<file path="src/rtl/datamem_arbiter.sv">
`timescale 1ns/1ps
`default_nettype none
// ============================================================================
// Module      : datamem_arbiter
// Description : Round-robin arbiter sharing one data-memory BRAM port between
//               the CPU data bus (port 0) and a DMA/debug master (port 1).
//               Outstanding reads are tracked in an in-order route FIFO so
//               each read response returns to the port that issued it.
// Revision    : 1.0 - initial release
// ============================================================================
module datamem_arbiter #(
  parameter int DATAMEM_DEPTH   = 8192,
  parameter int MAX_OUTSTANDING = 4,
  localparam int AW = $clog2(DATAMEM_DEPTH),
  localparam int PW = $clog2(MAX_OUTSTANDING),
  localparam int CW = PW + 1
) (
  input  logic          clk,
  input  logic          rstf,
  // port 0 (CPU data bus)
  input  logic          r0_valid,
  output logic          r0_ready,
  input  logic [AW-1:0] r0_addr,
  input  logic [31:0]   r0_wdata,
  input  logic [3:0]    r0_mask,
  input  logic          r0_we,
  output logic [31:0]   r0_rdata,
  output logic          r0_rvalid,
  // port 1 (DMA / debug)
  input  logic          r1_valid,
  output logic          r1_ready,
  input  logic [AW-1:0] r1_addr,
  input  logic [31:0]   r1_wdata,
  input  logic [3:0]    r1_mask,
  input  logic          r1_we,
  output logic [31:0]   r1_rdata,
  output logic          r1_rvalid,
  // BRAM side
  output logic          mem_valid,
  input  logic          mem_ready,
  output logic [AW-1:0] mem_addr,
  output logic [31:0]   mem_wdata,
  output logic [3:0]    mem_mask,
  output logic          mem_we,
  input  logic [31:0]   mem_rdata,
  input  logic          mem_rvalid,
  // status
  output logic [CW-1:0] outstanding,
  output logic          err_unexpected
);

  logic                       rr;          // port favoured on the next conflict
  logic                       lock_valid;  // a stalled grant is being held
  logic                       lock_port;
  logic [MAX_OUTSTANDING-1:0] route;       // issuing port ID per read slot
  logic [PW-1:0]              wr_ptr;
  logic [PW-1:0]              rd_ptr;
  logic [CW-1:0]              count;

  logic elig0, elig1, full, pop, push, xfer;
  logic gnt_valid, gnt_port;

  // A response pops the head only if a read is actually tracked; the slot it
  // frees is usable by a new read in the same cycle.
  assign pop   = mem_rvalid && (count != '0);
  assign full  = (count == CW'(MAX_OUTSTANDING)) && !pop;
  assign elig0 = r0_valid && (r0_we || !full);
  assign elig1 = r1_valid && (r1_we || !full);

  // Grant selection: hold a stalled grant, otherwise round-robin on conflict.
  always_comb begin
    gnt_valid = 1'b0;
    gnt_port  = 1'b0;
    if (lock_valid && (lock_port ? elig1 : elig0)) begin
      gnt_valid = 1'b1;
      gnt_port  = lock_port;
    end else if (elig0 && elig1) begin
      gnt_valid = 1'b1;
      gnt_port  = rr;
    end else if (elig0) begin
      gnt_valid = 1'b1;
      gnt_port  = 1'b0;
    end else if (elig1) begin
      gnt_valid = 1'b1;
      gnt_port  = 1'b1;
    end
  end

  // No command leaves the block while reset is asserted.
  assign mem_valid = gnt_valid && rstf;
  assign mem_addr  = gnt_port ? r1_addr  : r0_addr;
  assign mem_wdata = gnt_port ? r1_wdata : r0_wdata;
  assign mem_mask  = gnt_port ? r1_mask  : r0_mask;
  assign mem_we    = gnt_port ? r1_we    : r0_we;
  assign r0_ready  = mem_valid && !gnt_port && mem_ready;
  assign r1_ready  = mem_valid &&  gnt_port && mem_ready;

  assign xfer        = mem_valid && mem_ready;
  assign push        = xfer && !mem_we;
  assign outstanding = count;

  // Round-robin pointer and stall lock.
  always_ff @(posedge clk or negedge rstf) begin
    if (!rstf) begin
      rr         <= 1'b0;
      lock_valid <= 1'b0;
      lock_port  <= 1'b0;
    end else if (xfer) begin
      rr         <= ~gnt_port;
      lock_valid <= 1'b0;
    end else if (mem_valid) begin
      lock_valid <= 1'b1;
      lock_port  <= gnt_port;
    end else begin
      lock_valid <= 1'b0;
    end
  end

  // Route FIFO: push the issuing port on read transfer, pop on response.
  always_ff @(posedge clk or negedge rstf) begin
    if (!rstf) begin
      route  <= '0;
      wr_ptr <= '0;
      rd_ptr <= '0;
      count  <= '0;
    end else begin
      if (push) begin
        route[wr_ptr] <= gnt_port;
        wr_ptr        <= wr_ptr + PW'(1);
      end
      if (pop) begin
        rd_ptr <= rd_ptr + PW'(1);
      end
      case ({push, pop})
        2'b10:   count <= count + CW'(1);
        2'b01:   count <= count - CW'(1);
        default: count <= count;
      endcase
    end
  end

  // Registered response steering plus the sticky unexpected-response flag.
  always_ff @(posedge clk or negedge rstf) begin
    if (!rstf) begin
      r0_rvalid      <= 1'b0;
      r1_rvalid      <= 1'b0;
      r0_rdata       <= '0;
      r1_rdata       <= '0;
      err_unexpected <= 1'b0;
    end else begin
      r0_rvalid <= pop && !route[rd_ptr];
      r1_rvalid <= pop &&  route[rd_ptr];
      if (pop && !route[rd_ptr]) begin
        r0_rdata <= mem_rdata;
      end
      if (pop && route[rd_ptr]) begin
        r1_rdata <= mem_rdata;
      end
      if (mem_rvalid && (count == '0)) begin
        err_unexpected <= 1'b1;
      end
    end
  end

endmodule
`default_nettype wire

</file>
<file path="config.mk">
export PLATFORM = ihp-sg13g2
export DESIGN_NAME = datamem_arbiter
export DESIGN_NICKNAME = d
export VERILOG_FILES = /design/src/rtl/datamem_arbiter.sv
export SDC_FILE = /design/constraint.sdc
export NUM_CORES = 1
export LEC_CHECK = 0
export BUFFER_PORTS_ARGS = -buffer_cell sg13g2_buf_4
export CORE_UTILIZATION = 30
export DETAILED_ROUTE_END_ITERATION = 12
export SLEW_MARGIN = 40
export SYNTH_ARGS = -nofsm -noshare
export SYNTH_HDL_FRONTEND = slang
export SYNTH_SLANG_ARGS = --single-unit
</file>
<file path="constraint.sdc">
create_clock -name clk -period 1.41 [get_ports clk]
set_input_delay 0.141 -clock clk [delete_from_list [all_inputs] [get_ports clk]]
set_output_delay 0.141 -clock clk [all_outputs]
set_load 0.02 [all_outputs]
</file>
== Yosys cells after proc, flatten, opt, wreduce, memory -nomap -nowiden ==
Index checks and enable logic that the tools add are counted.

* Add/sub/neg operators: 4
* $lt $le $gt $ge: 3
* Equality and inequality tests: 3
* Muxes and demuxes: 20
* Bitwise gates (word level): 2
* Reduce and logical (&&, ||, !) cells: 28

{| class="wikitable"
|+ Operators with widths
! cell !! number
|-
| two-way mux 32 bit || 1
|-
| logical AND 1 bit || 17
|-
| two-way mux 1 bit || 13
|-
| two-way mux 13 bit || 1
|-
| less-than comparator 2 x 3 -> 1 bit (second input constant) || 2
|-
| case mux 3 bit (2 select lines) || 1
|-
| zero test 1 bit || 5
|-
| adder 2 x 1 -> 2 bit (second input constant) || 2
|-
| bitwise mux 4 bit || 1
|-
| two-way mux 4 bit || 1
|-
| adder 3 x 1 -> 3 bit (second input constant) || 1
|-
| equality test 3 bit (second input constant) || 1
|-
| zero test 3 bit || 1
|-
| nonzero test 3 bit || 1
|-
| subtractor 3 x 1 -> 3 bit (second input constant) || 1
|-
| binary-select mux 1 bit (select 2 bit) || 1
|-
| demux 1 bit (select 2 bit) || 1
|-
| equality test 2 x 1 -> 1 bit (second input constant) || 1
|-
| equality test 2 bit (second input constant) || 1
|-
| >= comparator 2 x 1 -> 1 bit (second input constant) || 1
|-
| logical OR 1 bit || 2
|-
| NOT 1 bit || 2
|-
| AND reduction 2 bit || 1
|-
| nonzero test 2 bit || 1
|}

* Bits in registers: 81
* Input port bits: 138
* Output and inout bits: 123
* Logic and storage cells: 72

== Longest topological paths before layout ==
Gate-level depths: netlist of run 1.

* Depth in word-level cells: 16
* Depth in mapped cells: 7
* Depth with buffers taken out: 5

== Worst setup path after synthesis of run 1 ==
OpenSTA, ideal clock, no wires.

* Path kind: register -> output
* Start point: register count[2], in the netlist outstanding[2]
* End point: output port mem_wdata[20]
* Data arrival time: 1.163 ns
* Data required time: 1.269 ns
* Path slack: 0.106 ns
* Cell stages (with the launch flop): 8
* Path buffers: 2
* Cell sequence: dfrbpq_1 > nor2b_1 > nand3b_1 > nand3_1 > and2_1 > buf_4 > buf_4 > mux2_1

* Longest elaborated chain between the ends: 12
* Elaborated cells on any way between the ends: 18
* Classes of those cells: 1 x eq/ne; 6 x mux; 11 x reduce/logical

{| class="wikitable"
|+ Ends and longest elaborated chain
! what !! RTL line !! text
|-
| start, declared || 58 || <nowiki>logic [CW-1:0] count;</nowiki>
|-
| start signal, assigned || 135 || <nowiki>2'b10: count <= count + CW'(1);</nowiki>
|-
| start signal, assigned || 136 || <nowiki>2'b01: count <= count - CW'(1);</nowiki>
|-
| start signal, assigned || 137 || <nowiki>default: count <= count;</nowiki>
|-
| nonzero test 3 bit || 65 || <nowiki>assign pop = mem_rvalid && (count != '0);</nowiki>
|-
| logical AND 1 bit || 65 ||
|-
| zero test 1 bit || 66 || <nowiki>assign full = (count == CW'(MAX_OUTSTANDING)) && !pop;</nowiki>
|-
| logical AND 1 bit (*) || 66 ||
|-
| zero test 1 bit (*) || 67, 68 ||
|-
| logical OR 1 bit || 68 || <nowiki>assign elig1 = r1_valid && (r1_we || !full);</nowiki>
|-
| logical AND 1 bit || 68 ||
|-
| two-way mux 1 bit || 83 || <nowiki>end else if (elig1) begin</nowiki>
|-
| two-way mux 1 bit || 80 || <nowiki>end else if (elig0) begin</nowiki>
|-
| two-way mux 1 bit || 77 || <nowiki>end else if (elig0 && elig1) begin</nowiki>
|-
| two-way mux 1 bit (*) || 74 || <nowiki>if (lock_valid && (lock_port ? elig1 : elig0)) begin</nowiki>
|-
| two-way mux 32 bit (*) || 92 || <nowiki>assign mem_wdata = gnt_port ? r1_wdata : r0_wdata;</nowiki>
|-
| end, declared || 42 || <nowiki>output logic [31:0] mem_wdata,</nowiki>
|}

Mark *: on every way between the ends. The rest lies on a longest branch, timed or not.

== Worst setup path after layout of run 1 ==
* Start point: register count[2], in the netlist outstanding[2]
* End point: output port mem_wdata[30]

Same word-level chain as after synthesis.

==> impl_metrics.ini, run 1 <==
[drt]
vias = 3352
wl_per_cell_um = 35.23
drc_errors = 0
ant_nets = 0
wl_um = 21670
drt_iter0_drc = 154
via_per_inst = 5.450
drt_first_pass_iters = 4

[critical_path]
worstPathRequired_ns = 1.27
cp-endpoint = mem_wdata[30]
crit_arrival_ns = 1.41
path_class = flop to output port
timing.rr.start = outstanding[2]
reg2reg_slack_ns = 0.12
rr_endpoint = r0_rdata[5]
crit_start = outstanding[2]
cp_max_fo = 7
rr_worst_depth = 9
endpoint_kind = output port
startpoint_type = flop

[finish]
finalInstanceArea_um2 = 12640
regArea_um2 = 3970
fillers = 1142
stdcell_count = 615
area_delta_synth_final_pct = 82.40
layout-drive-gt1-share = 0.5106
nets = 740
antennaDiodeCount = 0
multiInputGateArea_um2 = 2771
final_util = 0.5652

[floorplanning]
tap_cells = 0
io_pins = 261
die_h_um = 187.0
core-area_um2 = 22360
die_w_um = 187.0
die_area_um2 = 34960
rows = 39
start_util = 0.3099

[global_route]
antenna_found_initial = 0
grt_usage = 0.07979
grt_start_max_net_pins = 17
grt_pass1_wl_um = 29950
grt_overflow = 0
use_metal3 = 0.1080
use_metal2 = 0.2218
grtUsagemetal4 = 0.001797
top_usage_layer = Metal2
grt_pass1_vias = 3706

[sta]
finalClockSkew_ns = 0.01385
worst_slack_ns = -0.1400
slew_viol_final = 0
fin_crit_ns = 1.550
post-route-period-util = 1.099
tightestPinTransition_ns = 0.2348
setup_viol = 50
rsz0062_at_grt = yes
drv_fanout = 1
max_slew_margin = 0.9063
finalSetupTns_ns = -5.644
hold_slack_ns = 0.01666
max_freq_mhz = 645.1
hold_viol = 0

[pwr]
p_sw_mw = 2.874
seqPwrFrac = 0.427
powerDensity_nw_per_um2 = 936.2
swShare = 0.2429
p_clk_frac = 0.210
p_leak_nw = 759.1
p_int_mw = 8.958
p_comb_frac = 0.363
peakVddDrop_uv = 37040
power_mw = 11.83

[status]
violations = fanout limit, setup timing
status = finished with violations

[logic_synthesis]
synth_fp_nets = 408
yosysTopAreaCell = dfrbpq_1
synth_common_cells = mux2_1 (121), dfrbpq_1 (81), nor2_1 (8)
yosys-top-cells-area = dfrbpq_1 (57%), mux2_1 (32%), buf_8 (1.4%), nand3b_1 (1.1%), nor2_1 (0.84%)
ys.flop_type = dfrbpq_1
synth_top_area_frac = 0.5727
yosys_register_bits = 81
syn-cell-area_um2 = 6929
synth_most_common_cell = mux2_1
syn_inst = 270
synth_area_per_cell_um2 = 25.66
synthDistinctLibCells = 27
seq_area_frac_synth = 0.5727
ys_warn_count = 1

[placement]
place_ws_ns = 0.02387
place_inst = 562
portBuffers = 260
gp_congestion = 0.5610
place_hpwl_um = 18210
postPlaceCellArea_um2 = 10990

[flow_run]
drv_cap = 0

[clock_tree]
clk_latency_ns = 0.30
cts_tree = built
clockBufferDepth = 2
clkSinkCount = 81
ctsRootBufferMaster = buf_8
numCtsBuffers = 17
path_clk_slew_ns = 0.03
h-tree-depth = 4

[hold_path]
min_path_type = input port to flop
cell usage in the layout, fill, tap and decap left out, drive strengths merged:
cell type / synthesis / final
a21o: 2 / 2
dlygate4sd3: 0 / 2
a221oi: 1 / 1
nor3: 2 / 2
mux2: 122 / 122
and4: 1 / 1
nand2b: 3 / 3
and2: 2 / 2
buf: 14 / 342
nand2: 4 / 4
inv: 5 / 20
a22oi: 1 / 1
mux4: 1 / 1
xor2: 2 / 2
a21oi: 1 / 1
nor2b: 4 / 4
nor2: 9 / 9
nand3b: 6 / 6
nor4: 2 / 2
o21ai: 1 / 1
nand3: 2 / 2
xnor2: 4 / 4
dfrbpq: 81 / 81
what timing repair did:
action	CTS	global route
hold buffers	0	2
gates resized for setup	59	24
pin swaps	7	4
endpoints found under the setup margin	50	55
endpoints found under the hold margin	0	2
setup buffers	19	7
worst max-delay path, cell delays in order (launching register included):
cell and delay (ns):
dfrbpq_1 0.18, nor2b_2 0.12, nand3b_1 0.11, nand3_1 0.08
and2_2 0.14, buf_8 0.10, buf_8 0.09, mux2_1 0.18
buf_8 0.09
registers in the layout, summed over array words and instances, names as in the netlist:
name,count
rr,1
lock_valid,1
r0_rdata,32
rd_ptr,2
outstanding,3
lock_port,1
route,4
err_unexpected,1
wr_ptr,2
r1_rvalid,1
r0_rvalid,1
r1_rdata,32
power groups by stage:
stage | registers [mW] | logic [mW] | clock network [mW]
global placement | 5.06 | 4.05 | 0
CTS | 5.07 | 4.28 | 2.54
detailed placement | 5.08 | 4.08 | 0
finish | 5.05 | 4.29 | 2.49
global route | 5.15 | 4.53 | 2.64
floorplan | 5.51 | 1.50 | 0
cells by family after synthesis:
logic type                Yosys count  synth area share
muxes                             123            0.3252
AOI/OAI and AO/OA                   6          0.009945
xor gates and xnor gates            6           0.01257
buffers and inverters              19           0.03221
DFF                                81            0.5727
and+or+nand+nor                    35           0.04739
metal layers:
metal | routed length [µm] | share of wire | up-vias
Metal2 | 13830 | 0.64 | 1599
Metal3 | 7564 | 0.35 | 41
Metal4 | 276 | 0.013 | 0
Metal1 | - | - | 1712
Metal5 | 0 | 0 | -
worst min path at each step:
stage | startpoint | to | slack [ns] | cells after the start
after floorplan | mem_ready | lock_valid | 0.21 | 1
final | mem_ready | lock_valid | 0.02 | 2
after CTS | mem_ready | lock_valid | 0.007 | 2
after detailed placement | err_unexpected | err_unexpected | 0.28 | 1
after global placement | rd_ptr[1] | rd_ptr[1] | 0.28 | 1
after global routing | mem_rdata[17] | r1_rdata[17] | 0.003 | 2
area by class of cell:
cell class,instances,share of cell area
timing repair buffer,327,0.3988
inverter,5,0.002153
clock inverter,15,0.006460
multi-input combinational,170,0.2192
clock buffer,17,0.05929
sequential,81,0.3141
No activity file was read; power rests on OpenSTA's default activity.
==> run 2: changes to the inputs <==
--- a/config.mk
+++ b/config.mk
@@ -6,8 +6,10 @@
 export NUM_CORES = 1
 export LEC_CHECK = 0
 export BUFFER_PORTS_ARGS = -buffer_cell sg13g2_buf_4
+export CORE_MARGIN = 24
 export CORE_UTILIZATION = 30
 export DETAILED_ROUTE_END_ITERATION = 12
+export SKIP_LAST_GASP = 1
 export SLEW_MARGIN = 40
 export SYNTH_ARGS = -nofsm -noshare
 export SYNTH_HDL_FRONTEND = slang
==> run 2 against run 1 <==
Compared with the run above:
- the flow still finishes with violations (fanout limit, setup timing)
- hold slack lost 0.0037 ns
- via count down 1.3%
- clock power is essentially flat
- non-clock buffer count decreased by 8
- sequential share of layout area up 0.46 points
- cell area fell by 1.4%
- largest cell class unchanged
==> impl_metrics.ini, run 2 (synthesis results as in run 1) <==
[floorplanning]
io_pins = 261
rows = 39
die_area_um2 = 39990
die_h_um = 200.0
tap_cells = 0
die_w_um = 200.0
core-area_um2 = 22360
start_util = 0.3099

[critical_path]
endpoint_kind = output port
cp_slowest_cell = dfrbpq_1
path_class = flop to output port
rr_worst_depth = 8
rr_endpoint = r1_rdata[15]
reg2reg_slack_ns = 0.05
cp_max_fo = 8
startpoint_type = flop
timing.rr.start = outstanding[2]
crit_arrival_ns = 1.42
cpMostUsedCell = buf_8
worstPathRequired_ns = 1.27
worstPathCellList = nor2b_2, nand3b_1, nand3_1, and2_2, buf_8, buf_16, mux2_1, buf_8
cpPeakStageDelay_ns = 0.18

[clock_tree]
path_clk_slew_ns = 0.03
numCtsBuffers = 17
ctsHoldBuffers = 0
ctsRootBufferMaster = buf_8
clockBufferDepth = 2
clk_latency_ns = 0.29
h-tree-depth = 4
clkSinkCount = 81
cts_tree = built

[pwr]
peakVddDrop_uv = 7342
p_clk_frac = 0.212
powerDensity_nw_per_um2 = 946.9
swShare = 0.2474
p_int_mw = 8.875
seqPwrFrac = 0.427
p_comb_frac = 0.361
p_sw_mw = 2.918
p_leak_nw = 767.6

[sta]
rsz0062_at_grt = yes
setup_viol = 52
worst_slack_ns = -0.1471
finalClockSkew_ns = 0.005074
max_slew_margin = 0.9004
post-route-period-util = 1.104
max_freq_mhz = 642.2
finalSetupTns_ns = -6.349
drv_fanout = 1
hold_slack_ns = 0.01297
tightestPinTransition_ns = 0.2497
slew_viol_final = 0
hold_viol = 0
fin_crit_ns = 1.557

[drt]
metal3WireLength_um = 7679
ant_nets = 0
dr_wl_metal4_um = 94
via_per_inst = 5.448
wl_um = 23040
vias = 3307
drt_first_pass_iters = 4
drc_errors = 0
wl_metal2_um = 15270
top_layer = Metal4
drt_iter0_drc = 177
wl_per_cell_um = 37.96

[finish]
most-common-layout-cells = buf_4 (220), mux2_1 (121), dfrbpq_1 (80)
antennaDiodeCount = 0
area_delta_synth_final_pct = 79.76
final_common_cell = buf_4
layout-drive-gt1-share = 0.5041
reg_top3 = r0_rdata (32), r1_rdata (32), route (4)
nets = 732

[placement]
portBuffers = 260
gp_congestion = 0.5500
place_ws_ns = 0.04098
place_hpwl_um = 19490

[hold_path]
min_from = mem_ready
hold_path_end = lock_valid
min_path_type = input port to flop
hold_depth = 2

[global_route]
grt_pass1_wl_um = 31180
grt_start_max_net_pins = 17
grt_overflow = 0
grt_pass1_vias = 3602
antenna_found_initial = 0
grt_usage = 0.07342

[status]
status = finished with violations
violations = fanout limit, setup timing

[flow_run]
drv_cap = 0
-- run 2: cell type report --
class,count,area (µm²)
fillers,1138,9905
repair buffers,319,4870
flip-flops and latches,81,3970
multi-input cells,170,2758
clock buffers,17,749.3
clock inverters,15,81.65
inverters,5,27.22
-- run 2: worst max-delay path, delay by kind of cell, from the launching register on --
kind / cells / cell delay, ns
buffers and inverters: 3 / 0.28
flip-flops: 1 / 0.18
multiplexers: 1 / 0.18
AND/OR/NAND/NOR: 4 / 0.49
-- run 2: metrics by stage --
| stage | instances | area [µm²] | utilization | power, mW |
|---|---|---|---|---|
| 2_1_floorplan | 270 | 6929 | - | 7.004 |
| 3_3_place_gp | 559 | 10960 | 0.4902 | 9.099 |
| 3_5_place_dp | 559 | 10960 | 0.4902 | 9.148 |
| 4_1_cts | 600 | 12240 | 0.5472 | 11.86 |
| 5_1_grt | 607 | 12460 | 0.5570 | 12.29 |
| 6_report | 607 | 12460 | 0.5570 | 11.79 |
-- run 2: layer usage --
layer   up-vias  global-route usage
Metal3       22             0.09226
Metal1     1700                   -
Metal4        0                   0
Metal2     1585              0.2155
Metal5        -                   0
-- run 2: power by group through the flow --
stage	combinational (mW)	sequential [mW]	clock [mW]
final	4.25	5.04	2.50
after global placement	4.05	5.04	0
after detailed placement	4.08	5.06	0
after floorplan	1.50	5.51	0
after CTS	4.25	5.05	2.56
after global routing	4.50	5.13	2.66
-- run 2: how the worst max path moves through the flow --
stage              startpoint             to  slack (ns)  cells past startpoint
2_1_floorplan  outstanding[2]  mem_wdata[20]        0.11                      7
3_3_place_gp   outstanding[2]  mem_wdata[14]        0.10                      8
3_5_place_dp   outstanding[2]  mem_wdata[15]        0.04                      8
4_1_cts        outstanding[2]    mem_addr[0]       -0.12                      8
5_1_grt        outstanding[2]   mem_wdata[4]       -0.23                      8
6_report       outstanding[2]  mem_wdata[24]       -0.15                      8
-- run 2: what timing repair did --
| item | CTS | global route |
|---|---|---|
| setup endpoints to repair | 50 | 52 |
| setup buffers | 10 | 10 |
| pin swaps | 7 | 6 |
| resized for setup | 43 | 19 |
==> run 3: changes to the inputs <==
--- a/config.mk
+++ b/config.mk
@@ -9,6 +9,7 @@
 export CORE_MARGIN = 24
 export CORE_UTILIZATION = 30
 export DETAILED_ROUTE_END_ITERATION = 12
+export PLACE_DENSITY_LB_ADDON = 0.15
 export SKIP_LAST_GASP = 1
 export SLEW_MARGIN = 40
 export SYNTH_ARGS = -nofsm -noshare
==> run 3 against run 2 <==
Compared with the run above:
- wire length is 1.7% lower
- clock-buffer cell count did not move
- critical path type unchanged
- largest power group unchanged
- first-iteration DRC count decreased by 35%
- core utilization shrank 1.5 points
- via count decreased by 1.9%
- worst setup slack got worse by 0.0024 ns
- clock power is essentially flat
- the run still ends with fanout limit, setup timing unresolved
- global-route usage about the same
==> impl_metrics.ini, run 3 (synthesis results as in run 1) <==
[clock_tree]
path_clk_slew_ns = 0.03
clk_latency_ns = 0.30
clkSinkCount = 81
cts_tree = built
ctsRootBufferMaster = buf_8
h-tree-depth = 4
numCtsBuffers = 17
clockBufferDepth = 2

[flow_run]
drv_cap = 0

[sta]
post-route-period-util = 1.106
worst_slack_ns = -0.1494
fin_crit_ns = 1.559
setup_viol = 51
tightestPinTransition_ns = 0.2414
hold_slack_ns = 0.03714
slew_viol_final = 0
hold_viol = 0
drv_fanout = 1
max_freq_mhz = 641.3
rsz0062_at_grt = yes
finalClockSkew_ns = 0.01020
max_slew_margin = 0.9037

[critical_path]
startpoint_type = flop
crit_start = outstanding[2]
path_class = flop to output port
rr_endpoint = outstanding[1]
worstPathRequired_ns = 1.27
rr_worst_depth = 7
endpoint_kind = output port
cp-endpoint = mem_addr[6]
reg2reg_slack_ns = 0.08
cp_max_fo = 7
timing.rr.start = lock_valid
crit_arrival_ns = 1.42

[pwr]
powerDensity_nw_per_um2 = 961.8
peakVddDrop_uv = 6537
power_mw = 11.65
p_leak_nw = 771.6

[placement]
portBuffers = 260
gp_congestion = 0.5520
postPlaceCellArea_um2 = 10920
place_hpwl_um = 19530
place_inst = 562

[finish]
stdcell_count = 613
antennaDiodeCount = 0
final_util = 0.5418
layout-drive-gt1-share = 0.5090
final_common_cell = buf_4
area_delta_synth_final_pct = 74.84
reg_top3 = r0_rdata (32), r1_rdata (32), route (4)
nets = 738
most-common-layout-cells = buf_4 (260), mux2_1 (120), dfrbpq_1 (81)
finalInstanceArea_um2 = 12110

[floorplanning]
start_util = 0.3099
core-area_um2 = 22360
die_h_um = 200.0
rows = 39
die_w_um = 200.0
die_area_um2 = 39990
tap_cells = 0
io_pins = 261

[status]
violations = fanout limit, setup timing
status = finished with violations

[drt]
wl_per_cell_um = 36.95
drc_errors = 0
ant_nets = 0
vias = 3243
metal3WireLength_um = 8170
wl_metal2_um = 14250
via_per_inst = 5.290
drt_first_pass_iters = 4
dr_wl_metal4_um = 228
wl_um = 22650
drt_iter0_drc = 115

[global_route]
grt_pass1_wl_um = 30690
grt_start_max_net_pins = 17
grt_usage = 0.07300
antenna_found_initial = 0
grt_overflow = 0
grt_pass1_vias = 3617

[hold_path]
min_path_type = input port to flop
[run 3: worst min-delay path by stage]
stage / start / to / cells after the start
after floorplan: mem_ready / lock_valid / 1
after global placement: err_unexpected / err_unexpected / 1
after detailed placement: err_unexpected / err_unexpected / 1
after CTS: mem_rdata[7] / r1_rdata[7] / 2
after global routing: mem_rdata[27] / r1_rdata[27] / 2
final: mem_rdata[1] / r0_rdata[1] / 2
[run 3: critical path, cell delays in order (launching register included)]
cell and delay [ns]:
dfrbpq_1 0.18, nor2b_2 0.12, nand3b_1 0.13, nand3_1 0.09, and2_2 0.15, buf_8 0.11, buf_8 0.08, mux2_1 0.17
buf_4 0.10
[run 3: metrics by stage]
step / worst slack (ns) / TNS [ns]
2_1_floorplan: 0.1064 / 0
3_3_place_gp: 0.04714 / 0
3_5_place_dp: 0.02108 / 0
4_1_cts: -0.1156 / -4.570
5_1_grt: -0.2643 / -12.45
6_report: -0.1494 / -6.247
[run 3: power breakdown]
group	switching, mW	internal (mW)	total, mW
logic	1.70	2.43	4.13
clock network	0.768	1.73	2.50
registers	0.401	4.62	5.02
total	2.87	8.78	11.7
[run 3: final cells by class]
cell class                 instances  area, µm²
clock buffer                      17      749.3
inverter                           5      29.03
timing repair buffer             325       4514
clock inverter                    15      81.65
sequential                        81       3968
fill                            1174      10250
multi-input combinational        170       2772
[run 3: repair_timing]
item / in CTS / in global routing
pin swaps: 6 / 6
hold buffers: 1 / 0
endpoints found under the hold margin: 1 / 0
setup buffers: 20 / 8
gates resized for setup: 16 / 18
endpoints found under the setup margin: 50 / 83
[run 3: layer usage]
metal,GRT usage,share of wire
Metal2,0.2026,0.63
Metal3,0.1001,0.36
Metal4,0.001004,0.010
Metal5,0,0
